### config.mk
export PLATFORM = ihp-sg13g2
export DESIGN_NAME = id_ex_operand_stage
export DESIGN_NICKNAME = d
export VERILOG_FILES = /design/src/rtl/otter_pkg.sv /design/src/rtl/fwd_mux.sv /design/src/rtl/id_ex_operand_stage.sv
export SDC_FILE = /design/constraint.sdc
export NUM_CORES = 1
export LEC_CHECK = 0
export BUFFER_PORTS_ARGS = -buffer_cell sg13g2_buf_2
export CORE_MARGIN = 24
export CORE_UTILIZATION = 51
export CTS_CLUSTER_DIAMETER = 50
export DETAILED_ROUTE_END_ITERATION = 10
export GPL_TIMING_DRIVEN = 0
export HOLD_SLACK_MARGIN = 0.15
export PLACE_DENSITY_LB_ADDON = 0.2
export SLEW_MARGIN = 20
export SYNTH_ARGS = -nofsm -noshare
export SYNTH_HDL_FRONTEND = slang
export SYNTH_SLANG_ARGS = --single-unit
### constraint.sdc
create_clock -name clk -period 6.6 [get_ports clk]
set_input_delay 1.32 -clock clk [delete_from_list [all_inputs] [get_ports clk]]
set_output_delay 1.32 -clock clk [all_outputs]
set_load 0.02 [all_outputs]
### src/rtl/otter_pkg.sv
`default_nettype none
// ============================================================================
//  Module   : otter_pkg
//  Purpose  : Shared constants for the Otter pipeline: datapath width,
//             ALU operation codes and ALU operand-select encodings.
//  Contents : XLEN, ALU_* op codes, SRCA_* / SRCB_* select values.
//  Revision : 1.0 - initial release
// ============================================================================
package otter_pkg;

   localparam int XLEN = 32;

   // ALU operation codes (bit 3 selects the "alternate" form: SUB, SRA)
   localparam logic [3:0] ALU_ADD  = 4'b0000;
   localparam logic [3:0] ALU_SUB  = 4'b1000;
   localparam logic [3:0] ALU_OR   = 4'b0110;
   localparam logic [3:0] ALU_AND  = 4'b0111;
   localparam logic [3:0] ALU_XOR  = 4'b0100;
   localparam logic [3:0] ALU_SRL  = 4'b0101;
   localparam logic [3:0] ALU_SLL  = 4'b0001;
   localparam logic [3:0] ALU_SRA  = 4'b1101;
   localparam logic [3:0] ALU_SLT  = 4'b0010;
   localparam logic [3:0] ALU_SLTU = 4'b0011;
   localparam logic [3:0] ALU_LUI  = 4'b1001;

   // ALU operand selects
   localparam logic SRCA_RS1 = 1'b0;
   localparam logic SRCA_PC  = 1'b1;
   localparam logic SRCB_RS2 = 1'b0;
   localparam logic SRCB_IMM = 1'b1;

endpackage
`default_nettype wire

### src/rtl/fwd_mux.sv
`default_nettype none
// ============================================================================
//  Module   : fwd_mux
//  Purpose  : Result-forwarding selector for one source operand. Picks the
//             newest in-flight producer of the register, falling back to the
//             registered register-file data.
//  Ports    : rs_addr/rs_data          - source register number and its data
//             exmem_* / memwb_*        - destination, write enable and result
//                                        of the two older instructions
//             fwd_data                 - forwarded operand value
//  Revision : 1.0 - initial release
// ============================================================================
module fwd_mux #(
   parameter int XLEN       = 32,
   parameter int REG_ADDR_W = 5
) (
   input  logic [REG_ADDR_W-1:0] rs_addr,
   input  logic [XLEN-1:0]       rs_data,
   input  logic [REG_ADDR_W-1:0] exmem_rd,
   input  logic                  exmem_reg_write,
   input  logic [XLEN-1:0]       exmem_result,
   input  logic [REG_ADDR_W-1:0] memwb_rd,
   input  logic                  memwb_reg_write,
   input  logic [XLEN-1:0]       memwb_result,
   output logic [XLEN-1:0]       fwd_data
);
   import otter_pkg::*;

   always_comb begin
      fwd_data = rs_data;
      // x0 is hardwired to zero, so a write to it must never be forwarded.
      // EX/MEM is checked first because it holds the younger producer.
      if (rs_addr != '0) begin
         if (exmem_reg_write && (exmem_rd == rs_addr)) begin
            fwd_data = exmem_result;
         end else if (memwb_reg_write && (memwb_rd == rs_addr)) begin
            fwd_data = memwb_result;
         end
      end
   end

endmodule
`default_nettype wire

### src/rtl/id_ex_operand_stage.sv
`default_nettype none
// ============================================================================
//  Module   : id_ex_operand_stage
//  Purpose  : ID/EX pipeline register for the Otter pipeline. Captures the
//             decoded instruction, forwards EX/MEM and MEM/WB results onto
//             the registered operands and drives the ALU inputs.
//             Supports stall (hold), flush (bubble) and bubble insertion.
//  Ports    : clk, rst (async, active high)
//             stall, flush            - pipeline control
//             id_*                    - decoded instruction from ID
//             exmem_*, memwb_*        - forwarding sources
//             ex_valid, srcA, srcB, alu_fun, ex_store_data, ex_pc,
//             ex_rd_addr, ex_reg_write, ex_mem_read - EX stage outputs
//             load_use_hazard         - load-use detect for the hazard unit
//  Config   : ID_EX_LOAD_USE_EN - when defined, generates the load-use
//             comparator; otherwise load_use_hazard is tied low.
//  Revision : 1.0 - initial release
// ============================================================================
module id_ex_operand_stage #(
   parameter int XLEN       = otter_pkg::XLEN,
   parameter int REG_ADDR_W = 5
) (
   input  logic                  clk,
   input  logic                  rst,
   input  logic                  stall,
   input  logic                  flush,
   input  logic                  id_valid,
   input  logic [XLEN-1:0]       id_pc,
   input  logic [REG_ADDR_W-1:0] id_rs1_addr,
   input  logic [REG_ADDR_W-1:0] id_rs2_addr,
   input  logic [XLEN-1:0]       id_rs1_data,
   input  logic [XLEN-1:0]       id_rs2_data,
   input  logic [XLEN-1:0]       id_imm,
   input  logic                  id_srcA_sel,
   input  logic                  id_srcB_sel,
   input  logic [3:0]            id_alu_fun,
   input  logic [REG_ADDR_W-1:0] id_rd_addr,
   input  logic                  id_reg_write,
   input  logic                  id_mem_read,
   input  logic [REG_ADDR_W-1:0] exmem_rd,
   input  logic [REG_ADDR_W-1:0] memwb_rd,
   input  logic                  exmem_reg_write,
   input  logic                  memwb_reg_write,
   input  logic [XLEN-1:0]       exmem_result,
   input  logic [XLEN-1:0]       memwb_result,
   output logic                  ex_valid,
   output logic [XLEN-1:0]       srcA,
   output logic [XLEN-1:0]       srcB,
   output logic [3:0]            alu_fun,
   output logic [XLEN-1:0]       ex_store_data,
   output logic [XLEN-1:0]       ex_pc,
   output logic [REG_ADDR_W-1:0] ex_rd_addr,
   output logic                  ex_reg_write,
   output logic                  ex_mem_read,
   output logic                  load_use_hazard
);
   import otter_pkg::*;

   logic                  r_valid;
   logic [XLEN-1:0]       r_pc;
   logic [REG_ADDR_W-1:0] r_rs1_addr;
   logic [REG_ADDR_W-1:0] r_rs2_addr;
   logic [XLEN-1:0]       r_rs1_data;
   logic [XLEN-1:0]       r_rs2_data;
   logic [XLEN-1:0]       r_imm;
   logic                  r_srca_sel;
   logic                  r_srcb_sel;
   logic [3:0]            r_alu_fun;
   logic [REG_ADDR_W-1:0] r_rd_addr;
   logic                  r_reg_write;
   logic                  r_mem_read;

   logic [XLEN-1:0]       w_rs1_fwd;
   logic [XLEN-1:0]       w_rs2_fwd;

   // -------------------------------------------------------------------------
   // Pipeline register: flush > stall > load
   // -------------------------------------------------------------------------
   always_ff @(posedge clk or posedge rst) begin
      if (rst) begin
         r_valid     <= 1'b0;
         r_pc        <= '0;
         r_rs1_addr  <= '0;
         r_rs2_addr  <= '0;
         r_rs1_data  <= '0;
         r_rs2_data  <= '0;
         r_imm       <= '0;
         r_srca_sel  <= 1'b0;
         r_srcb_sel  <= 1'b0;
         r_alu_fun   <= 4'b0000;
         r_rd_addr   <= '0;
         r_reg_write <= 1'b0;
         r_mem_read  <= 1'b0;
      end else if (flush) begin
         // Only the control bits matter for a bubble; the datapath fields
         // are left alone.
         r_valid     <= 1'b0;
         r_reg_write <= 1'b0;
         r_mem_read  <= 1'b0;
      end else if (stall) begin
         // While held, a producer may retire out of EX/MEM or MEM/WB and its
         // result would no longer be forwardable. Capture the forwarded
         // values now so the operands survive the stall.
         if (r_valid) begin
            r_rs1_data <= w_rs1_fwd;
            r_rs2_data <= w_rs2_fwd;
         end
      end else begin
         r_valid     <= id_valid;
         r_pc        <= id_pc;
         r_rs1_addr  <= id_rs1_addr;
         r_rs2_addr  <= id_rs2_addr;
         r_rs1_data  <= id_rs1_data;
         r_rs2_data  <= id_rs2_data;
         r_imm       <= id_imm;
         r_srca_sel  <= id_srcA_sel;
         r_srcb_sel  <= id_srcB_sel;
         r_alu_fun   <= id_alu_fun;
         r_rd_addr   <= id_rd_addr;
         // A non-valid ID slot enters EX as a bubble with no side effects.
         r_reg_write <= id_valid & id_reg_write;
         r_mem_read  <= id_valid & id_mem_read;
      end
   end

   // -------------------------------------------------------------------------
   // Operand forwarding
   // -------------------------------------------------------------------------
   fwd_mux #(
      .XLEN       (XLEN),
      .REG_ADDR_W (REG_ADDR_W)
   ) u_fwd_rs1 (
      .rs_addr         (r_rs1_addr),
      .rs_data         (r_rs1_data),
      .exmem_rd        (exmem_rd),
      .exmem_reg_write (exmem_reg_write),
      .exmem_result    (exmem_result),
      .memwb_rd        (memwb_rd),
      .memwb_reg_write (memwb_reg_write),
      .memwb_result    (memwb_result),
      .fwd_data        (w_rs1_fwd)
   );

   fwd_mux #(
      .XLEN       (XLEN),
      .REG_ADDR_W (REG_ADDR_W)
   ) u_fwd_rs2 (
      .rs_addr         (r_rs2_addr),
      .rs_data         (r_rs2_data),
      .exmem_rd        (exmem_rd),
      .exmem_reg_write (exmem_reg_write),
      .exmem_result    (exmem_result),
      .memwb_rd        (memwb_rd),
      .memwb_reg_write (memwb_reg_write),
      .memwb_result    (memwb_result),
      .fwd_data        (w_rs2_fwd)
   );

   // -------------------------------------------------------------------------
   // EX outputs
   // -------------------------------------------------------------------------
   assign srcA          = (r_srca_sel == SRCA_PC)  ? r_pc  : w_rs1_fwd;
   assign srcB          = (r_srcb_sel == SRCB_IMM) ? r_imm : w_rs2_fwd;
   assign ex_store_data = w_rs2_fwd;
   assign alu_fun       = r_alu_fun;
   assign ex_pc         = r_pc;
   assign ex_rd_addr    = r_rd_addr;
   assign ex_valid      = r_valid;
   assign ex_reg_write  = r_valid & r_reg_write;
   assign ex_mem_read   = r_valid & r_mem_read;

`ifdef ID_EX_LOAD_USE_EN
   // A load in EX whose destination is read by the instruction in ID cannot
   // be forwarded in time; the hazard unit stalls and inserts a bubble.
   assign load_use_hazard = r_valid && r_mem_read && id_valid &&
                            (r_rd_addr != '0) &&
                            ((r_rd_addr == id_rs1_addr) || (r_rd_addr == id_rs2_addr));
`else
   assign load_use_hazard = 1'b0;
`endif

endmodule
`default_nettype wire

==> impl_metrics.py, run 1 <==
metrics = {
    "global_route": {
        "grt_pass1_vias": 9805,
        "antenna_found_initial": 0,
        "grt_use_total": 0.134,
        "grt_first_pass_wirelength_mm": 77.0,
        "grt_overflow": 0,
        "grt_max_degree": 17,
    },
    "setup_path": {
        "crit_type": "primary input to primary output",
        "arrival_ns": 3.10,
        "worst-path-buf-inv": 8,
        "reg2reg_slack_ns": 4.65,
        "path_cells": "buf_2 > xnor2_1 > and2_1 > buf_2 > a22oi_1 > buf_4 > a21o_1 > buf_4 > buf_1 > buf_8 > buf_1 > a21o_1 > mux2_1 > buf_2",
        "cpMostUsedCell": "buf_2",
        "cpLargestDelayFamily": "buffers and inverters",
        "endpoint_kind": "primary output",
        "cp_max_fo": 8,
        "start_kind": "primary input",
        "crit_slowest_cell": "buf_1",
        "required_ns": 5.28,
        "worst_path_largest_cell_delay_ns": 0.24,
    },
    "floorplanning": {
        "taps": 0,
        "initial_core_util": 0.524,
        "core-area_um2": 32300,
        "die_h_um": 230,
        "die_w_um": 230,
        "dieArea_um2": 53000,
        "num_rows": 47,
        "pin_count": 373,
    },
    "clock_tree": {
        "cts_tree": "done",
        "cts.path.max_buffers": 3,
        "clkSinkCount": 152,
        "clk_latency_ns": 0.38,
        "cts_resized": 0,
        "cts-htree-levels": 5,
        "path_clk_slew_ns": 0.03,
        "cts_setup_buffers": 0,
        "ctsRootBufferMaster": "buf_8",
        "cts_buffers": 49,
        "cts.hold.buffers_added": 0,
    },
    "final_layout": {
        "num_antenna_cells": 0,
        "fill_cells": 1521,
        "area_delta_synth_final_pct": 33.4,
        "final_util": 0.699,
        "nNetsFinal": 1687,
        "drive_gt1_frac": 0.315,
    },
    "sta": {
        "fin_hold_ws_ns": 0.297,
        "period_needed_ns": 4.42,
        "worst_slew_pin_slew_ns": 0.371,
        "fin_crit_sh": 0.669,
        "drv_slew": 0,
        "tns_ns": 0,
        "fmax_ghz": 0.226,
        "finalHoldViolations": 0,
        "slew_headroom": 0.852,
        "grt_setup_unrepaired": "false",
        "finalSetupViolations": 0,
        "fin_skew_ns": 0.00647,
        "drv_fanout": 1,
    },
    "power": {
        "finalPower_mw": 3.25,
        "vdd_drop_max_mv": 3.12,
        "p_leak_nw": 787,
        "powerDensity_nw_per_um2": 144,
    },
    "logic_synthesis": {
        "synth_area_um2": 16900,
        "synth_mux_area_frac": 0.225,
        "syn_avg_cell_area_um2": 18.2,
        "yosysTopAreaCell": "dfrbpq_1",
        "syn-num-nets": 1162,
        "synth.most_common_cell": "mux2_1",
        "ys_seq_area_frac": 0.440,
        "synthFlopType": "dfrbpq_1",
        "synthDistinctLibCells": 27,
        "ys_seq_elements": 152,
        "synth_comb_area_leader": "multiplexers",
        "synth_compound_area_frac": 0.194,
        "yosysTopAreaCellShare": 0.440,
        "synthTopCellsByCount": "mux2_1 (210), dfrbpq_1 (152), o21ai_1 (100), a21o_1 (96), nand2_1 (66)",
        "yosysWarnings": 1,
        "synth_area_leaders": "dfrbpq_1 (44%), mux2_1 (23%), a21o_1 (7.2%)",
        "syn_inst": 930,
        "synth-simple-area-share": 0.0606,
        "synth_xor_area_frac": 0.0172,
    },
    "route": {
        "vias": 9452,
        "drt_first_pass_iters": 5,
        "routedWlPerCell_um": 37.6,
        "ant_nets": 0,
        "vias_per_cell": 6.47,
        "wirelength_mm": 55.0,
        "drc": 0,
        "drt_iter0_drc": 628,
    },
    "hold_path": {
        "min_path_type": "register to register",
    },
    "flow_run": {
        "drv_cap": 0,
    },
    "run_status": {
        "outcome": "complete, but fails checks",
        "violations": "max-fanout violations",
    },
    "placement": {
        "port_buffers": 370,
        "dp_hpwl_mm": 45.6,
        "place_congestion": 0.579,
    },
}
-- report_power, final --
| part | total (mW) | internal [mW] | switching, mW |
|---|---|---|---|
| sequential | 1.47 | 1.41 | 0.0583 |
| clock | 1.06 | 0.722 | 0.338 |
| combinational | 0.726 | 0.341 | 0.385 |
-- worst register-to-register path: stages (launching register included) --
cell,delay (ns)
dfrbpq_1,0.22
xnor2_1,0.13
and2_1,0.09
buf_2,0.11
a22oi_1,0.12
buf_4,0.14
a21o_1,0.08
buf_4,0.09
buf_1,0.24
buf_4,0.18
buf_1,0.17
a21oi_1,0.10
o21ai_1,0.12
-- final cells by class --
type,count,area [um2],area share
tie cells,1,7.26,0.000321
multi-input cells,650,8400,0.372
clock inverters,8,43.5,0.00193
flip-flops and latches,152,7450,0.330
repair buffers,474,4110,0.182
plain buffers,88,851,0.0377
inverters,39,212,0.00940
clock buffers,49,1500,0.0666
-- registers in the layout, summed over array words and instances, names as in the netlist --
signal / flops
ex_pc: 32
r_imm: 32
r_rs1_data: 32
r_rs2_data: 32
ex_rd_addr: 5
r_rs1_addr: 5
r_rs2_addr: 5
alu_fun: 4
ex_valid: 1
r_mem_read: 1
r_reg_write: 1
r_srca_sel: 1
r_srcb_sel: 1
-- routing by layer --
metal	part of all wire	routed length, um	global-route usage
Metal2	0.49	26900	0.326
Metal3	0.45	24900	0.212
Metal4	0.056	3080	0.00911
Metal5	0.000055	3	0
-- layout by cell type, fill, tap and decap left out, drive strengths merged --
cell    synthesis  layout
buf            88     611
mux2          210     210
dfrbpq        152     152
o21ai         100     100
a21o           96      96
nand2          66      66
inv            39      47
a221oi         34      34
a22oi          33      33
a21oi          33      33
nand3          32      32
xor2           10      10
xnor2          10      10
nor2            7       7
and2            4       4
nor4            4       4
nand4           2       2
nor3            2       2
nand2b          2       2
and4            2       2
or2             2       2
nor2b           1       1
tielo           1       1
-- cells by family after synthesis --
kind of cell / after synthesis
AO/OA/AOI/OAI: 296
multiplexers: 210
flip-flops: 152
buffers and inverters: 127
AND/OR/NAND/NOR: 124
XOR/XNOR: 20
other: 1
-- metrics by stage --
step / cell area (um2) / worst slack, ns / std cells
2_1_floorplan: 16900 / 2.48 / 930
3_3_place_gp: 20300 / 1.27 / 1300
3_5_place_dp: 21000 / 2.20 / 1404
4_1_cts: 22600 / 2.19 / 1461
5_1_grt: 22600 / 2.05 / 1461
6_report: 22600 / 2.18 / 1461
-- path summary, 6_finish.rpt --
check	startpoint	end	cells past startpoint
min in group asynchronous	rst	r_rs2_addr[4]$_DFFE_PP0P_	3
setup / recovery	exmem_rd[3]	srcA[30]	14
hold / removal	r_rs1_data[13]$_DFFE_PP0P_	r_rs1_data[13]$_DFFE_PP0P_	2
setup reg to reg	r_rs1_addr[3]$_DFFE_PP0P_	r_rs1_data[3]$_DFFE_PP0P_	12
max in group asynchronous	rst	alu_fun[3]$_DFFE_PP0P_	6
hold reg to reg	r_rs1_data[13]$_DFFE_PP0P_	r_rs1_data[13]$_DFFE_PP0P_	2
(Power assumes the default switching activity.)
==> inputs of run 2 (changes only) <==
--- a/config.mk
+++ b/config.mk
@@ -5,9 +5,10 @@
 export SDC_FILE = /design/constraint.sdc
 export NUM_CORES = 1
 export LEC_CHECK = 0
+export ABC_AREA = 1
 export BUFFER_PORTS_ARGS = -buffer_cell sg13g2_buf_2
 export CORE_MARGIN = 24
-export CORE_UTILIZATION = 51
+export CORE_UTILIZATION = 48
 export CTS_CLUSTER_DIAMETER = 50
 export DETAILED_ROUTE_END_ITERATION = 10
 export GPL_TIMING_DRIVEN = 0
==> constraint.sdc (replaced) <==
create_clock -name clk -period 3.7 [get_ports clk]
set_input_delay 0.74 -clock clk [delete_from_list [all_inputs] [get_ports clk]]
set_output_delay 0.74 -clock clk [all_outputs]
set_load 0.02 [all_outputs]
==> run 2 against run 1 <==
  * The flow still finishes with violations (max-fanout violations)
  * Design area rose by 5.5%
  * Sequential share of layout area decreased by 1.7 points
  * Clock power increased by 79%
  * First-iteration DRC count up 14%
  * Core utilization is 4.8 points lower
  * Sequential power rose by 77%
  * Synthesized area rose by 7.0%
  * Critical path depth is 1 lower
  * Via count is 19% higher
  * Routed wire length is 9.6% higher
  * Register-to-register slack got worse by 2.8 ns
  * Critical endpoint is now srcA[13]
  * Largest power group unchanged
==> impl_metrics.py, run 2 <==
metrics = {
    "clock_tree": {
        "cts.path.max_buffers": 3,
        "ctsRootBufferMaster": "buf_8",
        "cts.hold.buffers_added": 0,
        "cts_resized": 0,
        "cts_tree": "done",
        "clkSinkCount": 152,
        "path_clk_slew_ns": 0.03,
        "cts_setup_buffers": 0,
        "cts-htree-levels": 5,
        "cts_buffers": 49,
        "clk_latency_ns": 0.38,
    },
    "setup_path": {
        "cp_max_fo": 8,
        "arrival_ns": 2.44,
        "start_kind": "primary input",
        "required_ns": 2.96,
        "endpoint_kind": "primary output",
        "crit_type": "primary input to primary output",
    },
    "floorplanning": {
        "initial_core_util": 0.494,
        "pin_count": 373,
        "die_w_um": 242,
        "dieArea_um2": 58700,
        "taps": 0,
        "num_rows": 50,
        "core-area_um2": 36700,
        "die_h_um": 242,
    },
    "route": {
        "vias_per_cell": 5.84,
        "wl_metal3_mm": 27.6,
        "wl_metal2_mm": 29.2,
        "drt_first_pass_iters": 5,
        "vias": 11300,
        "wl_metal4_mm": 3.24,
        "drc": 0,
        "routedWlPerCell_um": 31.2,
        "drt_iter0_drc": 717,
        "wirelength_mm": 60.3,
        "ant_nets": 0,
    },
    "logic_synthesis": {
        "synth.most_common_cell": "nand2_1",
        "yosysWarnings": 1,
        "synthFlopType": "dfrbpq_1",
        "syn_inst": 1391,
        "synthTopCellsByCount": "nand2_1 (455), nand3_1 (165), dfrbpq_1 (152), o21ai_1 (140), nand2_2 (123)",
        "synthDistinctLibCells": 22,
        "ys_seq_elements": 152,
        "syn_avg_cell_area_um2": 13.0,
        "synth_area_leaders": "dfrbpq_1 (41%), nand2_1 (18%), nand3_1 (8.3%)",
        "ys_seq_area_frac": 0.411,
        "synth_area_um2": 18100,
        "yosysTopAreaCellShare": 0.411,
        "syn-num-nets": 1623,
        "yosysTopAreaCell": "dfrbpq_1",
    },
    "final_layout": {
        "drive_gt1_frac": 0.295,
        "fill_cells": 2009,
        "seq_area_um2": 7450,
        "num_antenna_cells": 0,
        "multi_input_area_um2": 9160,
        "area_delta_synth_final_pct": 31.6,
        "nNetsFinal": 2157,
        "layout_common_cells": "nand2_1 (455), buf_2 (379), buf_1 (181), nand3_1 (165), dfrbpq_1 (152)",
        "layout_commonest_cell": "nand2_1",
        "final_util": 0.650,
    },
    "power": {
        "vdd_drop_max_mv": 6.27,
        "powerDensity_nw_per_um2": 243,
        "p_leak_nw": 948,
    },
    "flow_run": {
        "drv_cap": 0,
    },
    "sta": {
        "fin_hold_ws_ns": 0.293,
        "fin_crit_sh": 0.861,
        "drv_fanout": 1,
        "fmax_ghz": 0.314,
        "slew_headroom": 0.862,
        "finalSetupViolations": 0,
        "finalHoldViolations": 0,
        "worst_slew_pin_slew_ns": 0.346,
        "grt_setup_unrepaired": "false",
        "drv_slew": 0,
        "period_needed_ns": 3.18,
        "fin_skew_ns": 0.00602,
    },
    "run_status": {
        "outcome": "complete, but fails checks",
        "violations": "max-fanout violations",
    },
    "global_route": {
        "grt_overflow": 0,
        "grt_first_pass_wirelength_mm": 86.2,
        "grt_pass1_vias": 11400,
        "grt_max_degree": 17,
        "grt_use_total": 0.133,
        "antenna_found_initial": 0,
    },
    "hold_path": {
        "min_path_type": "register to register",
    },
    "placement": {
        "dp_hpwl_mm": 50.3,
        "port_buffers": 371,
        "place_congestion": 0.603,
    },
}
run 2: cell types whose count changed in the layout (fill, tap and decap cells not counted), moves of 38 or more:
cell	previous run	this run
nand2_1	66	455
mux2_1	210	46
nand3_1	32	165
nand2_2	0	123
a21o_1	96	0
inv_1	47	127
o21ai_1	100	140
nor2_1	7	45
run 2: critical path, cell delays in order:
cell,delay [ns]
buf_2,0.07
xnor2_1,0.10
nand2_1,0.09
nor2_2,0.19
nand2_1,0.08
buf_2,0.14
a21oi_2,0.24
buf_8,0.14
buf_1,0.21
nand2_2,0.14
nand3_1,0.07
nor2b_1,0.12
buf_2,0.12
run 2: path summary, 6_finish.rpt:
path | to | cells after the start | start | slack [ns]
max | srcA[13] | 13 | exmem_rd[4] | 0.52
min | r_rs2_data[31]$_DFFE_PP0P_ | 2 | r_rs2_data[31]$_DFFE_PP0P_ | 0.29
max reg2reg | r_rs1_data[14]$_DFFE_PP0P_ | 12 | r_rs1_addr[4]$_DFFE_PP0P_ | 1.85
min reg2reg | r_rs2_data[31]$_DFFE_PP0P_ | 2 | r_rs2_data[31]$_DFFE_PP0P_ | 0.29
max in group asynchronous | ex_pc[23]$_DFFE_PP0P_ | 6 | rst | 2.00
min in group asynchronous | r_rs1_data[19]$_DFFE_PP0P_ | 4 | rst | 1.08
run 2: cells by family after synthesis:
logic type | count (synthesis) | share of synthesized area
compound gates | 142 | 0.0718
xor+xnor | 13 | 0.0104
buf+inv | 209 | 0.0824
flops | 152 | 0.411
mux | 46 | 0.0461
other cells | 1 | 0.000401
simple gates | 828 | 0.378
run 2: power by group:
part           internal (mW)  total, mW  switching, mW
Sequential              2.51       2.60         0.0922
Clock                   1.29       1.90          0.614
Combinational          0.515       1.28          0.765
Total                   4.31       5.79           1.47
run 2: metrics by stage:
stage / TNS (ns) / instances / area (um2) / power [mW] / worst slack (ns)
detailed placement: 0 / 1874 / 22300 / 3.89 / 0.534
CTS: 0 / 1931 / 23800 / 5.79 / 0.501
global route: 0 / 1931 / 23800 / 6.00 / 0.343
floorplan: 0 / 1391 / 18100 / 3.35 / 0.163
global placement: -156.91 / 1762 / 21500 / 3.84 / -1.14
finish: 0 / 1931 / 23800 / 5.79 / 0.516
run 2: per-layer routing:
layer | track usage | up-vias | part of all wire
Metal5 | 0.000652 | - | 0.0025
Metal4 | 0.0100 | 12 | 0.054
Metal3 | 0.217 | 416 | 0.46
Metal2 | 0.315 | 5259 | 0.49
Metal1 | - | 5586 | -
run 2: area by class of cell:
| class | instances | area share |
|---|---|---|
| buffer | 90 | 0.0354 |
| inverter | 119 | 0.0272 |
| clock buffer | 49 | 0.0631 |
| tie | 1 | 0.000305 |
| clock inverter | 8 | 0.00183 |
| sequential | 152 | 0.312 |
| timing repair buffer | 483 | 0.175 |
| multi-input combinational | 1029 | 0.384 |
==> inputs of run 3 (changes only) <==
--- a/config.mk
+++ b/config.mk
@@ -7,13 +7,13 @@
 export LEC_CHECK = 0
 export ABC_AREA = 1
 export BUFFER_PORTS_ARGS = -buffer_cell sg13g2_buf_2
-export CORE_MARGIN = 24
 export CORE_UTILIZATION = 48
 export CTS_CLUSTER_DIAMETER = 50
 export DETAILED_ROUTE_END_ITERATION = 10
 export GPL_TIMING_DRIVEN = 0
 export HOLD_SLACK_MARGIN = 0.15
 export PLACE_DENSITY_LB_ADDON = 0.2
+export SETUP_SLACK_MARGIN = 0.3
 export SLEW_MARGIN = 20
 export SYNTH_ARGS = -nofsm -noshare
 export SYNTH_HDL_FRONTEND = slang
==> run 3 against run 2 <==
  * The run still ends with max-fanout violations unresolved
  * Design area about the same
  * Critical path depth unchanged
  * Count of clock-buffer cells in the layout unchanged
  * Combinational power about the same
  * Via count down 0.20%
  * Critical endpoint is now srcA[17]
==> impl_metrics.py, run 3 (synthesis gave the netlist of run 2 again) <==
metrics = {
    "route": {
        "drt_iter0_drc": 791,
        "wirelength_mm": 57.3,
        "vias_per_cell": 5.82,
        "ant_nets": 0,
        "routedWlPerCell_um": 29.6,
        "drt_first_pass_iters": 5,
        "drc": 0,
        "vias": 11300,
    },
    "clock_tree": {
        "cts.hold.buffers_added": 0,
        "cts-htree-levels": 5,
        "cts_buffers": 49,
        "cts_setup_buffers": 0,
        "cts_resized": 0,
        "cts_tree": "done",
        "cts.path.max_buffers": 3,
        "clkSinkCount": 152,
        "clk_latency_ns": 0.37,
        "ctsRootBufferMaster": "buf_8",
        "path_clk_slew_ns": 0.03,
    },
    "global_route": {
        "grt_max_degree": 17,
        "grt_pass1_vias": 11300,
        "grt_overflow": 0,
        "grt_use_total": 0.140,
        "use_metal3": 0.227,
        "grt_first_pass_wirelength_mm": 82.5,
        "antenna_found_initial": 0,
        "metal4_usage": 0.00622,
        "busiest_layer": "Metal2",
        "metal2_usage": 0.337,
    },
    "placement": {
        "place_congestion": 0.581,
        "place_worst_setup_slack_ns": 0.510,
        "port_buffers": 371,
        "placed_cell_area_um2": 22300,
        "dp_hpwl_mm": 47.3,
    },
    "power": {
        "vdd_drop_max_mv": 30.8,
        "p_leak_nw": 997,
        "powerDensity_nw_per_um2": 242,
        "finalPower_mw": 5.78,
    },
    "setup_path": {
        "reg2reg_slack_ns": 1.81,
        "arrival_ns": 2.49,
        "crit_type": "primary input to primary output",
        "cp_max_fo": 8,
        "required_ns": 2.96,
        "start_kind": "primary input",
        "endpoint_kind": "primary output",
    },
    "final_layout": {
        "num_antenna_cells": 0,
        "drive_gt1_frac": 0.295,
        "fill_cells": 2056,
        "fin_area_um2": 23800,
        "layout_common_cells": "nand2_1 (455), buf_2 (379), buf_1 (183), nand3_1 (165), dfrbpq_1 (152)",
        "layout_commonest_cell": "nand2_1",
        "nNetsFinal": 2159,
        "area_delta_synth_final_pct": 31.7,
    },
    "floorplanning": {
        "die_w_um": 229,
        "die_h_um": 229,
        "initial_core_util": 0.484,
        "pin_count": 373,
        "core-area_um2": 37400,
        "dieArea_um2": 52500,
        "num_rows": 51,
        "taps": 0,
    },
    "sta": {
        "tns_ns": 0,
        "fmax_ghz": 0.310,
        "drv_slew": 0,
        "period_needed_ns": 3.23,
        "fin_skew_ns": 0.00429,
        "slew_headroom": 0.850,
        "grt_setup_unrepaired": "false",
        "finalSetupViolations": 0,
        "fin_crit_sh": 0.873,
        "worst_slack_ns": 0.469,
        "drv_fanout": 1,
        "finalHoldViolations": 0,
        "worst_slew_pin_slew_ns": 0.376,
    },
    "hold_path": {
        "min_path_type": "register to register",
    },
    "flow_run": {
        "drv_cap": 0,
    },
    "run_status": {
        "violations": "max-fanout violations",
        "outcome": "complete, but fails checks",
    },
}
## run 3: changes by cell type in the layout (fill, tap and decap cells not counted)
cell / before / now
buf_1: 181 / 183
inv_1: 127 / 126
inv_2: 0 / 1
## run 3: final timing paths
check,startpoint,to,cells past startpoint
min,r_rs2_data[31]$_DFFE_PP0P_,r_rs2_data[31]$_DFFE_PP0P_,2
min reg2reg,r_rs2_data[31]$_DFFE_PP0P_,r_rs2_data[31]$_DFFE_PP0P_,2
max reg2reg,r_rs1_addr[2]$_DFFE_PP0P_,r_rs1_data[13]$_DFFE_PP0P_,12
max,exmem_rd[2],srcA[17],13
min in group asynchronous,rst,r_rs2_data[27]$_DFFE_PP0P_,4
max in group asynchronous,rst,r_imm[1]$_DFFE_PP0P_,7
## run 3: layer usage
| metal | vias up | wire (um) |
|---|---|---|
| Metal5 | - | 27 |
| Metal4 | 3 | 2920 |
| Metal2 | 5285 | 28200 |
| Metal1 | 5598 | - |
| Metal3 | 365 | 26200 |
## run 3: layout make-up
type	count	area, um2	area share
multi-input cells	1029	9160	0.384
flip-flops and latches	152	7450	0.312
repair buffers	485	4190	0.176
clock buffers	49	1500	0.0631
plain buffers	90	844	0.0354
inverters	119	650	0.0272
clock inverters	8	43.5	0.00183
tie cells	1	7.26	0.000304
## run 3: power breakdown
group,internal [mW],switching (mW)
combinational,0.515,0.760
clock,1.29,0.612
sequential,2.51,0.0903
total,4.31,1.46
## run 3: worst max-delay path, stage by stage
cell and delay, ns:
buf_2 0.07, xnor2_1 0.09, nand2_1 0.08, nor2_2 0.19, nand2_1 0.08, buf_2 0.14, a21oi_2 0.26, buf_8 0.15
buf_1 0.23, nand2_2 0.13, nand3_1 0.07, nor2b_1 0.13, buf_2 0.12
## run 3: per-stage QoR
| stage | std cells | hold slack, ns | utilization |
|---|---|---|---|
| after floorplan | 1391 | 0.272 | - |
| after global placement | 1762 | 0.281 | 0.574 |
| after global routing | 1933 | 0.304 | 0.638 |
| final | 1933 | 0.295 | 0.638 |
| after CTS | 1932 | 0.295 | 0.638 |
| after detailed placement | 1875 | 0.285 | 0.596 |
